Note: the PDK is modified. The flow below ran on ASAP7 with modified .lib files, in which the cells' delays, pin capacitances and power were randomly rescaled. The results are therefore not those of the original ASAP7. The other PDK files (.lef, .gds, wire RC) are unchanged.

[config.mk]
export PLATFORM = asap7
export DESIGN_NAME = line_fill_buffer
export DESIGN_NICKNAME = d
export VERILOG_FILES = /design/src/rtl/line_fill_buffer.sv
export SDC_FILE = /design/constraint.sdc
export NUM_CORES = 1
export LEC_CHECK = 0
export ABC_AREA = 1
export BC_NLDM_LIB_FILES = /design/modified/asap7sc7p5t_AO_RVT_FF_nldm_211120.lib /design/modified/asap7sc7p5t_INVBUF_RVT_FF_nldm_220122.lib /design/modified/asap7sc7p5t_OA_RVT_FF_nldm_211120.lib /design/modified/asap7sc7p5t_SIMPLE_RVT_FF_nldm_211120.lib /design/modified/asap7sc7p5t_SEQ_RVT_FF_nldm_220123.lib
export BUFFER_PORTS_ARGS = -buffer_cell BUFx4_ASAP7_75t_R
export CORE_ASPECT_RATIO = 0.6
export CORE_MARGIN = 0.75
export CORE_UTILIZATION = 56
export CORNER = BC
export CTS_CLUSTER_DIAMETER = 10
export CTS_CLUSTER_SIZE = 16
export DETAILED_ROUTE_END_ITERATION = 10
export GPL_ROUTABILITY_DRIVEN = 0
export PLACE_DENSITY = 0.95
export SLEW_MARGIN = 20
export SYNTH_ARGS = -nofsm -noshare
export SYNTH_HDL_FRONTEND = slang
export SYNTH_SLANG_ARGS = --single-unit
[constraint.sdc]
# times in ps, capacitances in fF
create_clock -name clk -period 550 [get_ports clk]
set_clock_uncertainty 10 [all_clocks]
set_input_delay 27.5 -clock clk [delete_from_list [all_inputs] [get_ports clk]]
set_output_delay 27.5 -clock clk [all_outputs]
set_load 1 [all_outputs]
[src/rtl/line_fill_buffer.sv]
// Cache-line refill engine: fetches one line in critical-word-first wrap order,
// forwards the critical word early and presents the assembled line with tag/index.
//
// state | meaning
// IDLE  | waiting for fill_req; address fields latched on acceptance
// FILL  | issuing beat addresses and collecting returned words
// DONE  | line complete; line_valid asserted for this single cycle
module line_fill_buffer #(
  parameter int CACHE_LINE = 128,
  parameter int CACHE_SIZE = 8192,
  localparam int BEATS = CACHE_LINE / 32,
  localparam int OFF_W = $clog2(BEATS),
  localparam int IDX_W = $clog2(CACHE_SIZE * 8 / CACHE_LINE),
  localparam int TAG_W = 30 - IDX_W - OFF_W
) (
  input  logic                  clk,
  input  logic                  rst,
  input  logic                  fill_req,
  input  logic [31:0]           fill_addr,
  output logic                  fill_busy,
  output logic                  mem_req,
  output logic [31:0]           mem_addr,
  input  logic                  mem_ack,
  input  logic                  mem_rvalid,
  input  logic [31:0]           mem_rdata,
  output logic                  crit_valid,
  output logic [31:0]           crit_data,
  output logic                  line_valid,
  output logic [CACHE_LINE-1:0] line_data,
  output logic [TAG_W-1:0]      line_tag,
  output logic [IDX_W-1:0]      line_index
);

  localparam logic [1:0] S_IDLE = 2'd0;
  localparam logic [1:0] S_FILL = 2'd1;
  localparam logic [1:0] S_DONE = 2'd2;

  localparam logic [OFF_W:0] CNT_ONE   = (OFF_W+1)'(1);
  localparam logic [OFF_W:0] CNT_BEATS = (OFF_W+1)'(BEATS);
  localparam logic [OFF_W:0] CNT_LAST  = (OFF_W+1)'(BEATS - 1);

  logic [1:0]            state;
  logic [TAG_W-1:0]      tag_q;
  logic [IDX_W-1:0]      idx_q;
  logic [OFF_W-1:0]      start_off;
  logic [OFF_W:0]        issued;
  logic [OFF_W:0]        received;
  logic [CACHE_LINE-1:0] line_q;
  logic [31:0]           crit_q;
  logic                  crit_valid_q;

  logic                  beat_accept;
  logic [OFF_W-1:0]      issue_word;
  logic [OFF_W-1:0]      wr_word;
  logic [1:0]            addr_lsb_unused;

  assign addr_lsb_unused = fill_addr[1:0];

  // A beat is only taken against an address acked in an earlier cycle, so the
  // comparison uses the counters as they stood before this cycle's ack.
  assign beat_accept = (state == S_FILL) && mem_rvalid && (received < issued);
  assign issue_word  = start_off + issued[OFF_W-1:0];
  assign wr_word     = start_off + received[OFF_W-1:0];

  assign fill_busy  = (state != S_IDLE);
  assign mem_req    = (state == S_FILL) && (issued < CNT_BEATS);
  assign mem_addr   = mem_req ? {tag_q, idx_q, issue_word, 2'b00} : 32'h0;
  assign line_valid = (state == S_DONE);
  assign crit_valid = crit_valid_q;
  assign crit_data  = crit_q;
  assign line_data  = line_q;
  assign line_tag   = tag_q;
  assign line_index = idx_q;

  always_ff @(posedge clk) begin
    if (rst) begin
      state        <= S_IDLE;
      tag_q        <= '0;
      idx_q        <= '0;
      start_off    <= '0;
      issued       <= '0;
      received     <= '0;
      line_q       <= '0;
      crit_q       <= '0;
      crit_valid_q <= 1'b0;
    end else begin
      crit_valid_q <= 1'b0;
      case (state)
        S_IDLE: begin
          if (fill_req) begin
            state     <= S_FILL;
            tag_q     <= fill_addr[31 -: TAG_W];
            idx_q     <= fill_addr[2+OFF_W +: IDX_W];
            start_off <= fill_addr[2 +: OFF_W];
            issued    <= '0;
            received  <= '0;
          end
        end
        S_FILL: begin
          if (mem_req && mem_ack) begin
            issued <= issued + CNT_ONE;
          end
          if (beat_accept) begin
            for (int k = 0; k < BEATS; k++) begin
              if (wr_word == OFF_W'(k)) begin
                line_q[32*k +: 32] <= mem_rdata;
              end
            end
            received <= received + CNT_ONE;
            if (received == '0) begin
              crit_q       <= mem_rdata;
              crit_valid_q <= 1'b1;
            end
            if (received == CNT_LAST) begin
              state <= S_DONE;
            end
          end
        end
        S_DONE: begin
          state <= S_IDLE;
        end
        default: begin
          state <= S_IDLE;
        end
      endcase
    end
  end

endmodule

[asap7_excerpts/config.mk]
# Excerpt of asap7/config.mk
# The design's config.mk overrides what is set with ?=.
export DONT_USE_CELLS          = *x1p*_ASAP7* *xp*_ASAP7*
export DONT_USE_CELLS          += SDF* ICG*
export IO_PLACER_H             ?= M4
export IO_PLACER_V             ?= M5
export MIN_ROUTING_LAYER       ?= M2
export MIN_CLK_ROUTING_LAYER   ?= M4
export MAX_ROUTING_LAYER       ?= M7
[asap7_excerpts/tech.lef]
# Excerpt of asap7/lef/asap7_tech_1x_201209.lef
LAYER M2
  TYPE ROUTING ;
  DIRECTION HORIZONTAL ;
  WIDTH 0.018 ;
  PITCH 0.045 0.036 ;
END M2
LAYER M3
  TYPE ROUTING ;
  DIRECTION VERTICAL ;
  PITCH 0.036 ;
  WIDTH 0.018 ;
END M3
LAYER M4
  TYPE ROUTING ;
  DIRECTION HORIZONTAL ;
  PITCH 0.048 ;
  WIDTH 0.024 ;
END M4
LAYER M5
  TYPE ROUTING ;
  DIRECTION VERTICAL ;
  PITCH 0.048 ;
  WIDTH 0.024 ;
END M5
LAYER M6
  TYPE ROUTING ;
  DIRECTION HORIZONTAL ;
  PITCH 0.064 ;
  WIDTH 0.032 ;
END M6
LAYER M7
  TYPE ROUTING ;
  DIRECTION VERTICAL ;
  PITCH 0.064 ;
  WIDTH 0.032 ;
  TYPE ROUTING ;
  DIRECTION VERTICAL ;
END M7
# Excerpt of asap7/lef/asap7sc7p5t_28_R_1x_220121a.lef
SITE asap7sc7p5t
  CLASS CORE ;
  SIZE 0.054 BY 0.270 ;
END asap7sc7p5t
[asap7_excerpts/setRC.tcl]
# Excerpt of asap7/setRC.tcl
# Resistance in kohm and capacitance in fF, per um of wire. Final timing uses extracted values instead.
set_layer_rc -layer M2 -resistance 4.62311E-02 -capacitance 1.84542E-01
set_layer_rc -layer M3 -resistance 3.63251E-02 -capacitance 1.53955E-01
set_layer_rc -layer M4 -resistance 2.03083E-02 -capacitance 1.89434E-01
set_layer_rc -layer M5 -resistance 1.93005E-02 -capacitance 1.71593E-01
set_layer_rc -layer M6 -resistance 1.18619E-02 -capacitance 1.76146E-01
set_layer_rc -layer M7 -resistance 1.25311E-02 -capacitance 1.47030E-01
set_wire_rc -signal -resistance 3.23151E-02 -capacitance 1.73323E-01
set_wire_rc -clock -resistance 5.13971E-02 -capacitance 1.44549E-01
[asap7_excerpts/modified/cells.lib]
/* Modified .lib (not the original ASAP7 values) */
/* Excerpt of the modified library that the flow read. It holds, for a selection of cell families,
   the type with the most instances after synthesis of the first run. It also covers part of the
   worst setup path after synthesis of the first run. Delay tables are given for some arcs of that
   path, cut to the rows and columns near its slews and loads. Further tables are examples, with
   their first few index points only. All files have the units and conditions of the first.
   Everything else is left out. */
/* /design/modified/asap7sc7p5t_AO_RVT_FF_nldm_211120.lib (modified) */
library (asap7sc7p5t_AO_RVT_FF_nldm_211120) {
  delay_model : table_lookup;
  capacitive_load_unit (1,ff);
  leakage_power_unit : "1pW";
  time_unit : "1ps";
  voltage_unit : "1V";
  nom_voltage : 0.77;
  lu_table_template (delay_template_7x7_x1) {
    variable_1 : input_net_transition;
    variable_2 : total_output_net_capacitance;
  }
  power_lut_template (power_template_7x7_x1) {
    variable_1 : input_transition_time;
    variable_2 : total_output_net_capacitance;
  }
  cell (AOI21x1_ASAP7_75t_R) {
    area : 0.11664;
    leakage_power () {
      value : 157.546;
    }
    pin (Y) {
      direction : output;
      function : "(!A1 * !B) + (!A2 * !B)";
      timing () {
        related_pin : "A2";
        timing_sense : negative_unate;
        timing_type : combinational;
        cell_rise (delay_template_7x7_x1) {
          index_1 ("10, 20, 40");
          index_2 ("0.36, 0.72");
          values ( \
            "10.1729, 11.4959", \
            "12.3074, 13.8657", \
            "15.397, 17.2748" \
          );
        }
      }
      internal_power () {
        related_pin : "B";
        when : "(!A1 * !A2)";
        rise_power (power_template_7x7_x1) {
          index_1 ("5, 10, 20");
          index_2 ("0.36, 0.72, 1.44");
          values ( \
            "0.250096, 0.253778, 0.257605", \
            "0.245887, 0.24793, 0.251534", \
            "0.249156, 0.249887, 0.251198" \
          );
        }
      }
    }
    pin (A1) {
      direction : input;
      capacitance : 1.37617;
      rise_capacitance : 1.35784;
      fall_capacitance : 1.37617;
    }
    pin (A2) {
      direction : input;
      capacitance : 1.20964;
      rise_capacitance : 1.20861;
      fall_capacitance : 1.20964;
    }
    pin (B) {
      direction : input;
      capacitance : 1.3782;
      rise_capacitance : 1.3782;
      fall_capacitance : 1.37543;
    }
  }
}
/* /design/modified/asap7sc7p5t_INVBUF_RVT_FF_nldm_220122.lib (modified) */
library (asap7sc7p5t_INVBUF_RVT_FF_nldm_211120) {
  lu_table_template (delay_template_7x7_x1) {
    variable_1 : input_net_transition;
    variable_2 : total_output_net_capacitance;
  }
  cell (BUFx12f_ASAP7_75t_R) {
    area : 0.26244;
    pin (Y) {
      direction : output;
      function : "A";
      timing () {
        related_pin : "A";
        timing_sense : positive_unate;
        timing_type : combinational;
        cell_rise (delay_template_7x7_x1) {
          index_1 ("20, 40, 80");
          index_2 ("11.52, 23.04, 46.08");
          values ( \
            "28.4246, 33.6179, 43.0654", \
            "33.9649, 39.2458, 48.7622", \
            "41.2042, 46.5591, 56.046" \
          );
        }
      }
    }
    pin (A) {
      direction : input;
      capacitance : 2.75786;
      rise_capacitance : 2.75786;
      fall_capacitance : 2.75272;
    }
  }
  cell (BUFx2_ASAP7_75t_R) {
    area : 0.0729;
    leakage_power () {
      value : 183.525;
    }
    pin (Y) {
      direction : output;
      function : "A";
    }
    pin (A) {
      direction : input;
      capacitance : 0.611665;
      rise_capacitance : 0.611665;
      fall_capacitance : 0.611308;
    }
  }
  cell (INVx1_ASAP7_75t_R) {
    area : 0.04374;
    leakage_power () {
      value : 46.315;
    }
    pin (Y) {
      direction : output;
      function : "!A";
    }
    pin (A) {
      direction : input;
      capacitance : 0.834134;
      rise_capacitance : 0.834087;
      fall_capacitance : 0.834134;
    }
  }
  cell (INVx3_ASAP7_75t_R) {
    area : 0.0729;
    pin (Y) {
      direction : output;
      function : "!A";
      timing () {
        related_pin : "A";
        timing_sense : negative_unate;
        timing_type : combinational;
        cell_rise (delay_template_7x7_x1) {
          index_1 ("10, 20, 40");
          index_2 ("1.44, 2.88");
          values ( \
            "8.28575, 10.8659", \
            "10.8341, 14.2061", \
            "14.3582, 18.9915" \
          );
        }
      }
    }
    pin (A) {
      direction : input;
      capacitance : 2.39053;
      rise_capacitance : 2.38958;
      fall_capacitance : 2.39053;
    }
  }
}
/* /design/modified/asap7sc7p5t_OA_RVT_FF_nldm_211120.lib (modified) */
library (asap7sc7p5t_OA_RVT_FF_nldm_211120) {
  lu_table_template (delay_template_7x7_x1) {
    variable_1 : input_net_transition;
    variable_2 : total_output_net_capacitance;
  }
  cell (OAI21x1_ASAP7_75t_R) {
    area : 0.11664;
    leakage_power () {
      value : 123.626;
    }
    pin (Y) {
      direction : output;
      function : "(!A1 * !A2) + (!B)";
      timing () {
        related_pin : "A1";
        timing_sense : negative_unate;
        timing_type : combinational;
        cell_rise (delay_template_7x7_x1) {
          index_1 ("5, 10");
          index_2 ("0.72, 1.44, 2.88");
          values ( \
            "8.53899, 10.6848, 14.8366", \
            "10.2251, 12.3372, 16.5017" \
          );
        }
      }
    }
    pin (A1) {
      direction : input;
      capacitance : 1.66054;
      rise_capacitance : 1.66054;
      fall_capacitance : 1.64139;
    }
    pin (A2) {
      direction : input;
      capacitance : 1.44575;
      rise_capacitance : 1.444;
      fall_capacitance : 1.44575;
    }
    pin (B) {
      direction : input;
      capacitance : 1.84771;
      rise_capacitance : 1.84688;
      fall_capacitance : 1.84771;
    }
  }
}
/* /design/modified/asap7sc7p5t_SIMPLE_RVT_FF_nldm_211120.lib (modified) */
library (asap7sc7p5t_SIMPLE_RVT_FF_nldm_250407) {
  lu_table_template (delay_template_7x7) {
    variable_1 : input_net_transition;
    variable_2 : total_output_net_capacitance;
  }
  power_lut_template (power_template_7x7) {
    variable_1 : input_transition_time;
    variable_2 : total_output_net_capacitance;
  }
  cell (AND2x2_ASAP7_75t_R) {
    area : 0.08748;
    pin (Y) {
      direction : output;
      function : "(A * B)";
      timing () {
        related_pin : "B";
        timing_sense : positive_unate;
        timing_type : combinational;
        cell_fall (delay_template_7x7) {
          index_1 ("5, 10, 20");
          index_2 ("1.44, 2.88");
          values ( \
            "14.4866, 16.8195", \
            "16.1944, 18.5275", \
            "19.5204, 21.8376" \
          );
        }
      }
    }
    pin (A) {
      direction : input;
      capacitance : 0.706909;
      rise_capacitance : 0.706909;
      fall_capacitance : 0.692795;
    }
    pin (B) {
      direction : input;
      capacitance : 0.721264;
      rise_capacitance : 0.720174;
      fall_capacitance : 0.721264;
    }
  }
  cell (AND3x1_ASAP7_75t_R) {
    area : 0.08748;
    cell_leakage_power : 81.2477;
    leakage_power () {
      value : 81.2477;
    }
    pin (Y) {
      direction : output;
      function : "(A * B * C)";
    }
    pin (A) {
      direction : input;
      capacitance : 0.816653;
      rise_capacitance : 0.815527;
      fall_capacitance : 0.816653;
    }
    pin (B) {
      direction : input;
      capacitance : 0.765559;
      rise_capacitance : 0.765559;
      fall_capacitance : 0.751595;
    }
    pin (C) {
      direction : input;
      capacitance : 0.806771;
      rise_capacitance : 0.806771;
      fall_capacitance : 0.791848;
    }
  }
  cell (NAND2x2_ASAP7_75t_R) {
    area : 0.1458;
    pin (Y) {
      direction : output;
      function : "(!A) + (!B)";
      timing () {
        related_pin : "B";
        timing_sense : negative_unate;
        timing_type : combinational;
        cell_rise (delay_template_7x7) {
          index_1 ("5, 10, 20, 40, 80");
          index_2 ("1.44, 2.88, 5.76, 11.52");
          values ( \
            "6.40598, 8.52691, 12.5574, 20.3695", \
            "8.0022, 10.1423, 14.192, 22.0562", \
            "10.272, 13.0944, 17.5922, 25.4823", \
            "13.6054, 17.274, 23.1778, 32.4255", \
            "18.5906, 23.4303, 31.1819, 43.3347" \
          );
        }
        cell_fall (delay_template_7x7) {
          index_1 ("10, 20, 40, 80");
          index_2 ("1.44, 2.88, 5.76, 11.52");
          values ( \
            "6.40016, 8.26963, 11.3359, 17.283", \
            "7.74051, 10.2089, 14.1239, 20.3801", \
            "9.25682, 12.5548, 17.7559, 25.8136", \
            "10.7544, 15.0369, 22.0166, 32.749" \
          );
        }
      }
    }
    pin (A) {
      direction : input;
      capacitance : 2.01513;
      rise_capacitance : 2.01513;
      fall_capacitance : 1.95474;
    }
    pin (B) {
      direction : input;
      capacitance : 2.13289;
      rise_capacitance : 2.12923;
      fall_capacitance : 2.13289;
    }
  }
  cell (NAND3x1_ASAP7_75t_R) {
    area : 0.16038;
    cell_leakage_power : 209.593;
    leakage_power () {
      value : 209.593;
    }
    pin (Y) {
      direction : output;
      function : "(!A) + (!B) + (!C)";
      internal_power () {
        related_pin : "C";
        rise_power (power_template_7x7) {
          index_1 ("5, 10");
          index_2 ("0.72, 1.44");
          values ( \
            "1.23977, 1.24216", \
            "1.22007, 1.2223" \
          );
        }
      }
    }
    pin (A) {
      direction : input;
      capacitance : 1.36385;
      rise_capacitance : 1.35962;
      fall_capacitance : 1.36385;
    }
    pin (B) {
      direction : input;
      capacitance : 1.32668;
      rise_capacitance : 1.32668;
      fall_capacitance : 1.2836;
    }
    pin (C) {
      direction : input;
      capacitance : 1.28007;
      rise_capacitance : 1.28007;
      fall_capacitance : 1.23236;
    }
  }
  cell (NOR2x1_ASAP7_75t_R) {
    area : 0.08748;
    cell_leakage_power : 61.011;
    leakage_power () {
      value : 61.011;
    }
    pin (Y) {
      direction : output;
      function : "(!A * !B)";
      timing () {
        related_pin : "A";
        timing_sense : negative_unate;
        timing_type : combinational;
        cell_rise (delay_template_7x7) {
          index_1 ("5, 10, 20");
          index_2 ("0.72, 1.44, 2.88");
          values ( \
            "9.81613, 12.5491, 17.8944", \
            "11.5793, 14.3995, 19.7716", \
            "13.8509, 17.2133, 23.1826" \
          );
        }
      }
    }
    pin (A) {
      direction : input;
      capacitance : 1.60148;
      rise_capacitance : 1.54754;
      fall_capacitance : 1.60148;
    }
    pin (B) {
      direction : input;
      capacitance : 1.62316;
      rise_capacitance : 1.62316;
      fall_capacitance : 1.62028;
    }
  }
  cell (TIELOx1_ASAP7_75t_R) {
    area : 0.04374;
    cell_leakage_power : 3.41551;
    leakage_power () {
      value : 3.41551;
    }
    pin (L) {
      direction : output;
      function : "0";
    }
  }
  cell (XOR2x2_ASAP7_75t_R) {
    area : 0.16038;
    cell_leakage_power : 189.264;
    leakage_power () {
      value : 189.264;
    }
    pin (Y) {
      direction : output;
      function : "(A * !B) + (!A * B)";
      timing () {
        related_pin : "A";
        timing_sense : non_unate;
        timing_type : combinational;
        cell_rise (delay_template_7x7) {
          index_1 ("5, 10");
          index_2 ("1.44, 2.88");
          values ( \
            "38.9617, 43.3222", \
            "41.4366, 45.804" \
          );
        }
      }
    }
    pin (A) {
      direction : input;
      capacitance : 0.995826;
      rise_capacitance : 0.918719;
      fall_capacitance : 0.995826;
    }
    pin (B) {
      direction : input;
      capacitance : 1.08174;
      rise_capacitance : 1.08174;
      fall_capacitance : 1.0752;
    }
  }
}
/* /design/modified/asap7sc7p5t_SEQ_RVT_FF_nldm_220123.lib (modified) */
library (asap7sc7p5t_SEQ_RVT_FF_nldm_220123) {
  lu_table_template (delay_template_7x7) {
    variable_1 : input_net_transition;
    variable_2 : total_output_net_capacitance;
  }
  power_lut_template (passive_power_template_7x1) {
    variable_1 : input_transition_time;
  }
  cell (DFFHQNx1_ASAP7_75t_R) {
    area : 0.2916;
    leakage_power () {
      value : 180.838;
    }
    pin (QN) {
      direction : output;
      function : "IQN";
      timing () {
        related_pin : "CLK";
        timing_sense : non_unate;
        timing_type : rising_edge;
        cell_fall (delay_template_7x7) {
          index_1 ("5, 10");
          index_2 ("0.72, 1.44");
          values ( \
            "32.221, 35.789", \
            "33.746, 37.3171" \
          );
        }
      }
    }
    pin (CLK) {
      direction : input;
      capacitance : 0.53245;
      rise_capacitance : 0.527798;
      fall_capacitance : 0.53245;
      internal_power () {
        when : "(!D * !QN)";
        fall_power (passive_power_template_7x1) {
          index_1 ("5, 10");
          values ( \
            "0.832129, 0.825412" \
          );
        }
      }
    }
    pin (D) {
      direction : input;
      capacitance : 0.633777;
      rise_capacitance : 0.633777;
      fall_capacitance : 0.631641;
    }
    ff (IQN,IQNN) {
      clocked_on : "CLK";
      next_state : "!D";
    }
  }
}
# results with the modified .lib
* Yosys cells after proc, flatten, opt, wreduce, memory -nomap -nowiden
Index checks and enable logic that the tools add are counted.
Storage, ports and cells: RAM bits 0, memories kept 0, logic and storage cells 60, input bits 69, memory bits (read-only) 0, flip-flop bits (word level) 199, bits in latches 0, output and inout bits 224
Operators by class: multiply operators 0, equal/unequal tests 10, mux-type cells 11, add/sub/neg operators 4, bitwise gates (word level) 2, $lt $le $gt $ge 2, shift-type cells 0, reduce and logical (&&, ||, !) cells 19, divide/modulo/power cells 0
Operators by type and width (number):
- $mux W32 | 1
- $reduce_and A3 Y1 | 8
- $pmux W3 S2 | 2
- $mux W3 | 3
- $add A3 B1 Y3 const B | 2
- $eq A2 B2 Y1 const B | 3
- $mux W2 | 3
- $add A2 B2 Y2 | 2
- $eq A2 B1 Y1 const B | 2
- $logic_and A1 B1 Y1 | 4
- $logic_not A2 Y1 | 2
- $ne A2 B1 Y1 const B | 2
- $ne A2 B2 Y1 const B | 2
- $pmux W2 S2 | 1
- $reduce_bool A2 Y1 | 2
- $eq A3 B2 Y1 const B | 1
- $logic_not A3 Y1 | 1
- $lt A3 B3 Y1 | 1
- $lt A3 B3 Y1 const B | 1
- $reduce_or A3 Y1 | 1
- $not A1 Y1 | 2
- $reduce_and A2 Y1 | 1
- $mux W1 | 1

* Logic depth before layout (Yosys ltp)
Gate-level depths: netlist of the first run.
depth in word-level cells 5, mapped depth 12, mapped depth without buffers 10

* Worst setup path after synthesis of the first run
OpenSTA, ideal clock, no wires.
kind register to register, start register received[1], end register line_q[44], in the netlist line_data[44], data required time 528.2 ps, buffers on the path 2, library setup time 11.8 ps, stages on the path, launching flop included 13, period minus slack after synthesis 275.0 ps, path slack 275.0 ps, data arrival time 253.3 ps, cells stage by stage DFFHQNx1 > BUFx6f > INVx3 > NAND2x1 > AND2x2 > NAND2x2 > NAND2x2 > NAND2x2 > INVx5 > NAND2x2 > BUFx12f > NAND2x2 > AOI21x1
On the way: word-level cells in the longest chain between the ends 3, elaborated cells on any way between the ends 5, classes of those cells add/sub: 1; order compare: 1; eq/ne: 1; reduce/logical: 2
Ends and longest elaborated chain:
- start: declaration | line 47 | logic [OFF_W:0] received;
- start signal: assignment | line 109 | received <= received + CNT_ONE;
- $add A2 B2 Y2 / $lt A3 B3 Y1 (equally long branches) | line 63, 61
- $eq A2 B1 Y1 / $logic_and A1 B1 Y1 (equally long branches) | line 105, 61
- $reduce_and A3 Y1 (no source line) (*)
- end signal: indexed assignment | line 106 | line_q[32*k +: 32] <= mem_rdata;
- end: declaration | line 48 | logic [CACHE_LINE-1:0] line_q;
Every way passes the cells marked *; elsewhere a longest branch is shown, timed or not. A chain may end at the register's enable or synchronous reset.

* Final worst setup path of the first run
start register state[0], end output mem_addr[2]
On the way: word-level cells in the longest chain between the ends 3
Ends and longest elaborated chain:
- start: declaration | line 42 | logic [1:0] state;
- start signal: assignment | line 77 | state <= S_IDLE;
- start signal: assignment | line 91 | state <= S_FILL;
- start signal: assignment | line 115 | state <= S_DONE;
- $eq A2 B1 Y1 | line 66 | assign mem_req = (state == S_FILL) && (issued < CNT_BEATS);
- $logic_and A1 B1 Y1 | line 66
- $mux W32 | line 67 | assign mem_addr = mem_req ? {tag_q, idx_q, issue_word, 2'b00} : 32'h0;
- end: declaration | line 22 | output logic [31:0] mem_addr,
Every way passes these cells.

* Use of the excerpt's cells after synthesis of the first run
Instances and area:
- INVx1 | number 203, area of all instances 8.879 µm²
- DFFHQNx1 | number 199, area of all instances 58.028 µm²
- AOI21x1 | number 163, area of all instances 19.012 µm²
- OAI21x1 | number 128, area of all instances 14.930 µm²
- NAND3x1 | number 97, area of all instances 15.557 µm²
- BUFx2 | number 72, area of all instances 5.249 µm²
- AND3x1 | number 41, area of all instances 3.587 µm²
- NAND2x2 | number 36, area of all instances 5.249 µm²
- BUFx12f | number 12, area of all instances 3.149 µm²
- AND2x2 | number 6, area of all instances 0.525 µm²
- NOR2x1 | number 6, area of all instances 0.525 µm²
- XOR2x2 | number 2, area of all instances 0.321 µm²
- INVx3 | number 2, area of all instances 0.146 µm²
- TIELOx1 | number 1, area of all instances 0.044 µm²
- other types (15) | number 130, area of all instances 14.259 µm²
- all cells | number 1098, area of all instances 149.460 µm²

* Cell delays on the worst setup path before layout of the first run
OpenSTA, ideal clock, no wires.
Start of the path: kind register to register, launch clock arrival 0.0 ps
Arcs:
- DFFHQNx1 | timing arc CLK -> QN, edges rise -> fall, input slew 0.0 ps, fanout 1, load 1.41 fF, cell delay 34.1 ps, output arrival 34.1 ps
- BUFx6f | timing arc A -> Y, edges fall -> fall, input slew 17.1 ps, fanout 7, load 10.18 fF, cell delay 31.1 ps, output arrival 65.2 ps
- INVx3 | timing arc A -> Y, edges fall -> rise, input slew 19.7 ps, fanout 3, load 2.57 fF, cell delay 13.4 ps, output arrival 78.6 ps
- NAND2x1 | timing arc B -> Y, edges rise -> fall, input slew 15.9 ps, fanout 1, load 0.72 fF, cell delay 7.1 ps, output arrival 85.6 ps
- AND2x2 | timing arc B -> Y, edges fall -> fall, input slew 9.4 ps, fanout 1, load 2.13 fF, cell delay 17.1 ps, output arrival 102.7 ps
- NAND2x2 | timing arc B -> Y, edges fall -> rise, input slew 9.3 ps, fanout 1, load 2.13 fF, cell delay 8.8 ps, output arrival 111.5 ps
- NAND2x2 | timing arc B -> Y, edges rise -> fall, input slew 13.1 ps, fanout 5, load 9.71 fF, cell delay 16.4 ps, output arrival 127.9 ps
- NAND2x2 | timing arc B -> Y, edges fall -> rise, input slew 26.6 ps, fanout 6, load 8.11 fF, cell delay 22.8 ps, output arrival 150.7 ps
- INVx5 | timing arc A -> Y, edges rise -> fall, input slew 35.9 ps, fanout 7, load 8.43 fF, cell delay 19.7 ps, output arrival 170.4 ps
- NAND2x2 | timing arc B -> Y, edges fall -> rise, input slew 24.6 ps, fanout 5, load 10.35 fF, cell delay 25.4 ps, output arrival 195.8 ps
- BUFx12f | timing arc A -> Y, edges rise -> rise, input slew 39.7 ps, fanout 10, load 21.29 fF, cell delay 38.4 ps, output arrival 234.2 ps
- NAND2x2 | timing arc B -> Y, edges rise -> fall, input slew 27.2 ps, fanout 1, load 1.21 fF, cell delay 7.8 ps, output arrival 242.1 ps
- AOI21x1 | timing arc A2 -> Y, edges fall -> rise, input slew 10.2 ps, fanout 1, load 0.63 fF, cell delay 11.2 ps, output arrival 253.3 ps
End of the path: data arrival time 253.3 ps, data required time 528.2 ps, path slack 275.0 ps

# results with the modified .lib
==> reports/metrics.csv, run 1 <==
metric,value,unit
dpl cells,1384,
area share of fa/ha/maj cells after synthesis,0,%
CP max stage delay,64,ps
CTS resizes,0,
setup repair after global routing missed its margin,no,
crit-path most repeated cell,INVx1,
clk buf depth,2,
"non-filler cells, final",1653,
count of final setup violators,0,
total power,0.00132,W
top-area cell type share of the netlist area,38.8,%
M4 Track Usage GR,5.99,%
CTS tree,built,
hold crit path type,in2reg,
boundary pin count,293,
"Slew Viols, Final",0,
Worst-Skew Late Latency,111,ps
simple-gate share of the synthesized area,18.5,%
clock sinks,199,
fraction of layout instances using a drive strength above 1,44.9,%
pre-CTS setup slack,173,ps
worst slew pin tran,279,ps
Syn. warnings,1,
Synth area leader,DFFHQNx1,
CP Max Fanout,34,
CTS Buf Count,17,
post-synthesis sequential area ratio,38.8,%
crit path buf inv count,3,
busiest grt layer,M2,
Area contributors post-synth,"DFFHQNx1, AOI21x1, NAND3x1, OAI21x1, INVx1",
Critical-path top delay cell,AND2x2,
IO Port Bufs,288,
Antenna Nets Post-Route,0,
Post-synth top flop,DFFHQNx1,
largest family of logic cells by synthesized area,compound AO/OA/AOI/OAI gates,
"Setup Fix Bufs, Post-CTS",0,
global-route wire length before repair,6010,microns
H-tree levels,4,
Critical Path End Type,output pin,
M2 usage,32.1,%
largest net degree at the start of global routing,67,
Gate Count Post-Synth,1098,
list of most frequent post-synthesis cells,"INVx1, DFFHQNx1, AOI21x1",
Startpoint Class,flop,
status,finished clean,
Final TNS setup,0,ps
period utilization,75.1,%
GRT Residual Overflow,0,
core area,262,sq um
DRT Pass-1 Iters,4,
Residual DRC,0,
initial drt markers,195,
Peak VDD IR,0.00405,V
Vias,12000,
Rows,46,
GRT M3 Usage,30.5,%
Initial Util,57.1,%
Leak,221,nW
vias in the first global route,11400,
PwrDens,6780,nW/um^2
Clock transition at path regs,24,ps
xor and xnor area share after synthesis,0.556,%
share of async-settable or async-resettable flops after synthesis,0,%
kind of critical path,reg2out,
Final Hold Fails,0,
clk root buf,BUFx4,
"Cell Area, Synth",149,sq um
worst-path cell chain,INVx1 -> AND2x2 -> NAND2x1 -> INVx1 -> AND3x1 -> BUFx4,
GRT Overall Usage,15.1,%
full die area,320,sq um
Die Span Y,14.2,microns
Via-to-Cell Ratio,7.24,
Compound-Gate Fraction of Synth Area,27.4,%
Syn Area/Cell,0.136,sq um
detailed placer's ending HPWL,2470,microns
layout overhead on the synthesized area,30.5,%
M3 routed WL,1920,microns
DIE WIDTH,22.6,microns
nets,1619,
max_cap viols,0,
family with the most delay on the worst path,simple AND/OR/NAND/NOR gates,
Post-Route WL,3950,microns
Fmax,2420,MHz
Seq cells post-synth,199,
Critical Path AT,375,ps
DR WL M4,564,microns
antenna diode count,0,
minimum clock period,413,ps
"count leader, synth",INVx1,
M2 Routed Length,1260,microns
Slew HR,12.7,%
WP data required,513,ps
fin worst setup slack,137,ps
post-synthesis cell type count,29,
routed len/inst,2.39,microns
layout by cell type, fill, tap and decap left out, drive strengths merged, types with 2 or more instances in the layout:
cell type	synthesis	layout
AOI21	163	163
TIELO	1	2
XOR2	3	3
NOR2	6	6
OA21	64	64
INV	206	213
NAND3	99	99
DFFHQN	199	199
BUF	121	576
XNOR2	2	2
AND2	6	6
AND3	41	41
AO21	4	4
OAI21	128	128
NAND2	53	53
through the flow:
stage	utilization (%)	instance area, sq um	hold WS (ps)
final	74.6	195	4.64
after global placement	65.7	172	30.1
after floorplan	-	150	24.9
after CTS	74.4	195	0.0211
after detailed placement	65.9	172	30.5
after global routing	74.6	195	0.936
area by class of cell:
| type | count | area, sq um |
|---|---|---|
| inverter | 206 | 9.17 |
| sequential | 199 | 58.0 |
| clock inverter | 7 | 0.481 |
| tap | 92 | 2.68 |
| timing repair buffer | 553 | 50.7 |
| tie | 2 | 0.0875 |
| clock buffer | 23 | 4.36 |
| fill | 924 | 66.5 |
| multi-input combinational | 571 | 69.5 |
report_power, final:
group / switching [W] / leakage, nW / internal (W)
Clock: 0.000208 / 9.04 / 0.000239
Sequential: 0.00000694 / 39.2 / 0.000635
Combinational: 0.000129 / 173 / 0.000104
timing repair:
| action | CTS | global route |
|---|---|---|
| setup endpoints to repair | 0 | 0 |
| endpoints found under the hold margin | 193 | 1 |
| hold buffers | 236 | 1 |
worst register-to-register path, stage by stage, from the launching register on:
cell and delay (ps):
DFFHQNx1 70, XOR2x1 55, XOR2x2 109, BUFx6f 97, NAND3x1 46, AOI21x1 13
sequential cells by signal, indices dropped and copies added (netlist names):
name	count
line_data	128
line_tag	19
received	3
start_off	2
crit_valid	1
state	2
line_index	9
crit_data	32
issued	3
path summary, 6_finish.rpt:
| kind | from | end | slack (ps) | cells past startpoint |
|---|---|---|---|---|
| worst min-delay path | mem_rdata[6] | line_data[102]$_SDFFE_PP0P_ | 5 | 5 |
| worst min register to register | crit_data[11]$_SDFFE_PP0P_ | crit_data[11]$_SDFFE_PP0P_ | 31 | 1 |
| worst max register to register | received[1]$_SDFFE_PP0P_ | line_data[28]$_SDFFE_PP0P_ | 139 | 5 |
| worst max-delay path | state[0]$_SDFFE_PP0P_ | mem_addr[2] | 137 | 6 |
cell families after synthesis:
| group | count (synthesis) |
|---|---|
| compound gates | 360 |
| xor+xnor | 5 |
| buf+inv | 327 |
| flops | 199 |
| other cells | 1 |
| simple gates | 206 |
per-layer routing:
metal,vias up,part of all wire [%]
M6,0,0
M7,-,0
M4,253,14
M3,1026,49
M1,4375,-
M5,0,5.1
M2,6318,32
Note: power is estimated with default switching activity, not from simulation.
==> run 2, diff against run 1 <==
- CORE_UTILIZATION: 56 -> 49
- PLACE_DENSITY: 0.95 -> 0.9
- clock period: 550 -> 340 ps (I/O delays scaled with it)
# results with the modified .lib
==> run 2 against run 1 <==
Effect of this change:
- sequential share of layout area shrank 0.79 points
- cell area grew 2.7%
- critical endpoint is now line_data[120]$_SDFFE_PP0P_
- sequential power grew 62%
- core utilization shrank 7.3 points
- flip-flop and latch count is the same
- non-clock buffer count grew 30
- critical path depth grew 3
- via count shrank 2.3%
==> reports/metrics.csv, run 2 (synthesis results as in run 1) <==
metric,value,unit,change
largest net degree at the start of global routing,57,,-15%
nets,1649,,+1.9%
internal power,0.00177,W,+81%
Via-to-Cell Ratio,6.92,,-4.4%
Fillers,1218,,+32%
"most common cell after layout, fill and taps aside",BUFx4,,
area of the multi-input gates,69.6,sq um,about the same
crit path buf inv count,3,,unchanged
Die Span Y,15.0,microns,+6.2%
Rows,49,,+6.5%
Initial Util,50.2,%,-7.0 points
minimum clock period,331,ps,
"Slew Viols, Final",0,,unchanged
layout overhead on the synthesized area,34.1,%,
CTS tree,built,,
Critical-path top delay cell,DFFHQNx1,,
Worst R2R Start,received[0]$_SDFFE_PP0P_,,
full die area,361,sq um,+13%
worst slew pin tran,276,ps,-3.79 ps
period utilization,97.4,%,
Reg power frac,43.7,%,-4.8 points
combinational power share,16.3,%,-1.4 points
Critical Path AT,409,ps,+34 ps
Worst-Skew Late Latency,103,ps,-9 ps
status,finished clean,,
max_cap viols,0,,unchanged
"commonest cells after routing, fill and taps aside","BUFx4, BUFx2, INVx1, DFFHQNx1, AOI21x1",,
CP max stage delay,63,ps,about the same
pre-CTS setup slack,17.5,ps,-155 ps
CTS Buf Count,17,,unchanged
DIE WIDTH,24.0,microns,+6.4%
GRT Overall Usage,12.8,%,-2.2 points
max reg flops,128,,unchanged
kind of critical path,reg2reg,,
Final Hold Fails,0,,unchanged
Final TNS setup,0,ps,unchanged
Peak VDD IR,0.00542,V,+34%
setup repair after global routing missed its margin,no,,
boundary pin count,293,,unchanged
H-tree levels,4,,unchanged
Fmax,3020,MHz,
Worst Setup EP,line_data[120]$_SDFFE_PP0P_,,
clock sinks,199,,unchanged
worst-path cell chain,INVx3 -> NAND2x2 -> NAND2x2 -> NOR2x1 -> NAND3x2 -> BUFx3 -> OAI21x1 -> BUFx2 -> AOI21x1,,
crit path from,received[0]$_SDFFE_PP0P_,,
Vias,11700,,-2.3%
Critical Path End Type,flop,,
clk root buf,BUFx8,,
sw power,0.000608,W,+77%
critical path depth,9,,+3
initial drt markers,256,,+31%
IO Port Bufs,288,,unchanged
Antenna Nets Post-Route,0,,unchanged
Residual DRC,0,,unchanged
core area,298,sq um,+14%
r2r setup slk,9,ps,-130 ps
PwrDens,11900,nW/um^2,+75%
fin worst setup slack,8.88,ps,-128 ps
antenna diode count,0,,unchanged
Clock transition at path regs,20,ps,-4 ps
global-route wire length before repair,5900,microns,-1.7%
Leak,234,nW,+5.7%
Post-Route WL,3770,microns,-4.7%
fraction of layout instances using a drive strength above 1,46.1,%,+1.2 points
hold crit path type,in2reg,,
R2R depth,9,,+4
clk buf depth,2,,unchanged
Startpoint Class,flop,,
CP Max Fanout,18,,-47%
Sw Ratio,25.6,%,-0.42 points
detailed placer's ending HPWL,2550,microns,+3.1%
count of final setup violators,0,,unchanged
routed len/inst,2.23,microns,-6.8%
WP data required,418,ps,-95 ps
clock share of power,40.0,%,+6.2 points
Slew HR,13.9,%,+1.2 points
vias in the first global route,11200,,-1.6%
storage element area,58.0,sq um,about the same
FF-to-FF End,line_data[120]$_SDFFE_PP0P_,,
family with the most delay on the worst path,buffers and inverters,,
GRT Residual Overflow,0,,unchanged
crit-path most repeated cell,NAND2x2,,
DRT Pass-1 Iters,4,,unchanged
run 2: cell types whose count changed in the layout (fill, tap and decap cells not counted), moves of 3 or more:
cell	before	now
BUFx10	17	0
BUFx3	10	19
BUFx16f	3	19
INVx3	3	6
BUFx2	239	248
BUFx6f	14	26
run 2: worst min path at each step:
stage	startpoint	end	slack, ps	depth (start not counted)
CTS	mem_rdata[21]	crit_data[21]$_SDFFE_PP0P_	0.7	5
global placement	crit_data[23]$_SDFFE_PP0P_	crit_data[23]$_SDFFE_PP0P_	30	1
floorplan	fill_addr[27]	line_tag[14]$_SDFFE_PP0P_	14	1
finish	mem_rdata[12]	crit_data[12]$_SDFFE_PP0P_	2	5
detailed placement	crit_data[31]$_SDFFE_PP0P_	crit_data[31]$_SDFFE_PP0P_	30	1
global route	mem_rdata[12]	crit_data[12]$_SDFFE_PP0P_	2	5
run 2: layout make-up:
type                            count  share of cell area (%)
Clock buffer                       21                    3.02
Clock inverter                     10                   0.386
Inverter                          206                    4.58
Multi-Input combinational cell    571                    34.7
Sequential cell                   199                    29.0
Tap cell                           98                    1.43
Tie cell                            2                  0.0437
Timing Repair Buffer              583                    26.8
run 2: worst min-delay path, cell delays in order:
cell	delay [ps]
BUFx2	17
BUFx4	29
BUFx2	37
OAI21x1	17
AOI21x1	10
run 2: metal layers:
layer | track usage (%) | vias up | wire, microns
M2 | 28.8 | 6181 | 1340
M6 | 0 | 0 | 0
M3 | 25.0 | 837 | 1800
M7 | 0 | - | 0
M5 | 3.90 | 0 | 173
M1 | - | 4436 | -
M4 | 5.01 | 246 | 456
run 2: power groups by stage:
stage               logic [W]  registers, W  clock network (W)
detailed placement   0.000307       0.00108                  0
finish               0.000388       0.00104           0.000951
global route         0.000400       0.00104           0.000984
floorplan            0.000237       0.00108                  0
global placement     0.000304       0.00108                  0
CTS                  0.000378       0.00104           0.000956
run 2: per-stage QoR:
stage          area, sq um  std cells  power (W)  util, %  hold WS [ps]
2_1_floorplan          150       1099    0.00131        -          14.4
3_3_place_gp           174       1408    0.00138     58.5          30.2
3_5_place_dp           174       1408    0.00138     58.5          30.5
4_1_cts                199       1685    0.00237     66.9         0.697
5_1_grt                200       1690    0.00242     67.3          2.15
6_report               200       1690    0.00238     67.3          2.35
run 2: what timing repair did:
item / 4_1_cts / 5_1_grt
setup buffers: 0 / 2
gates cloned: 0 / 0
hold buffers: 246 / 1
hold endpoints to repair: 195 / 9
pin swaps: 0 / 1
resized for setup: 4 / 5
endpoints found under the setup margin: 30 / 36
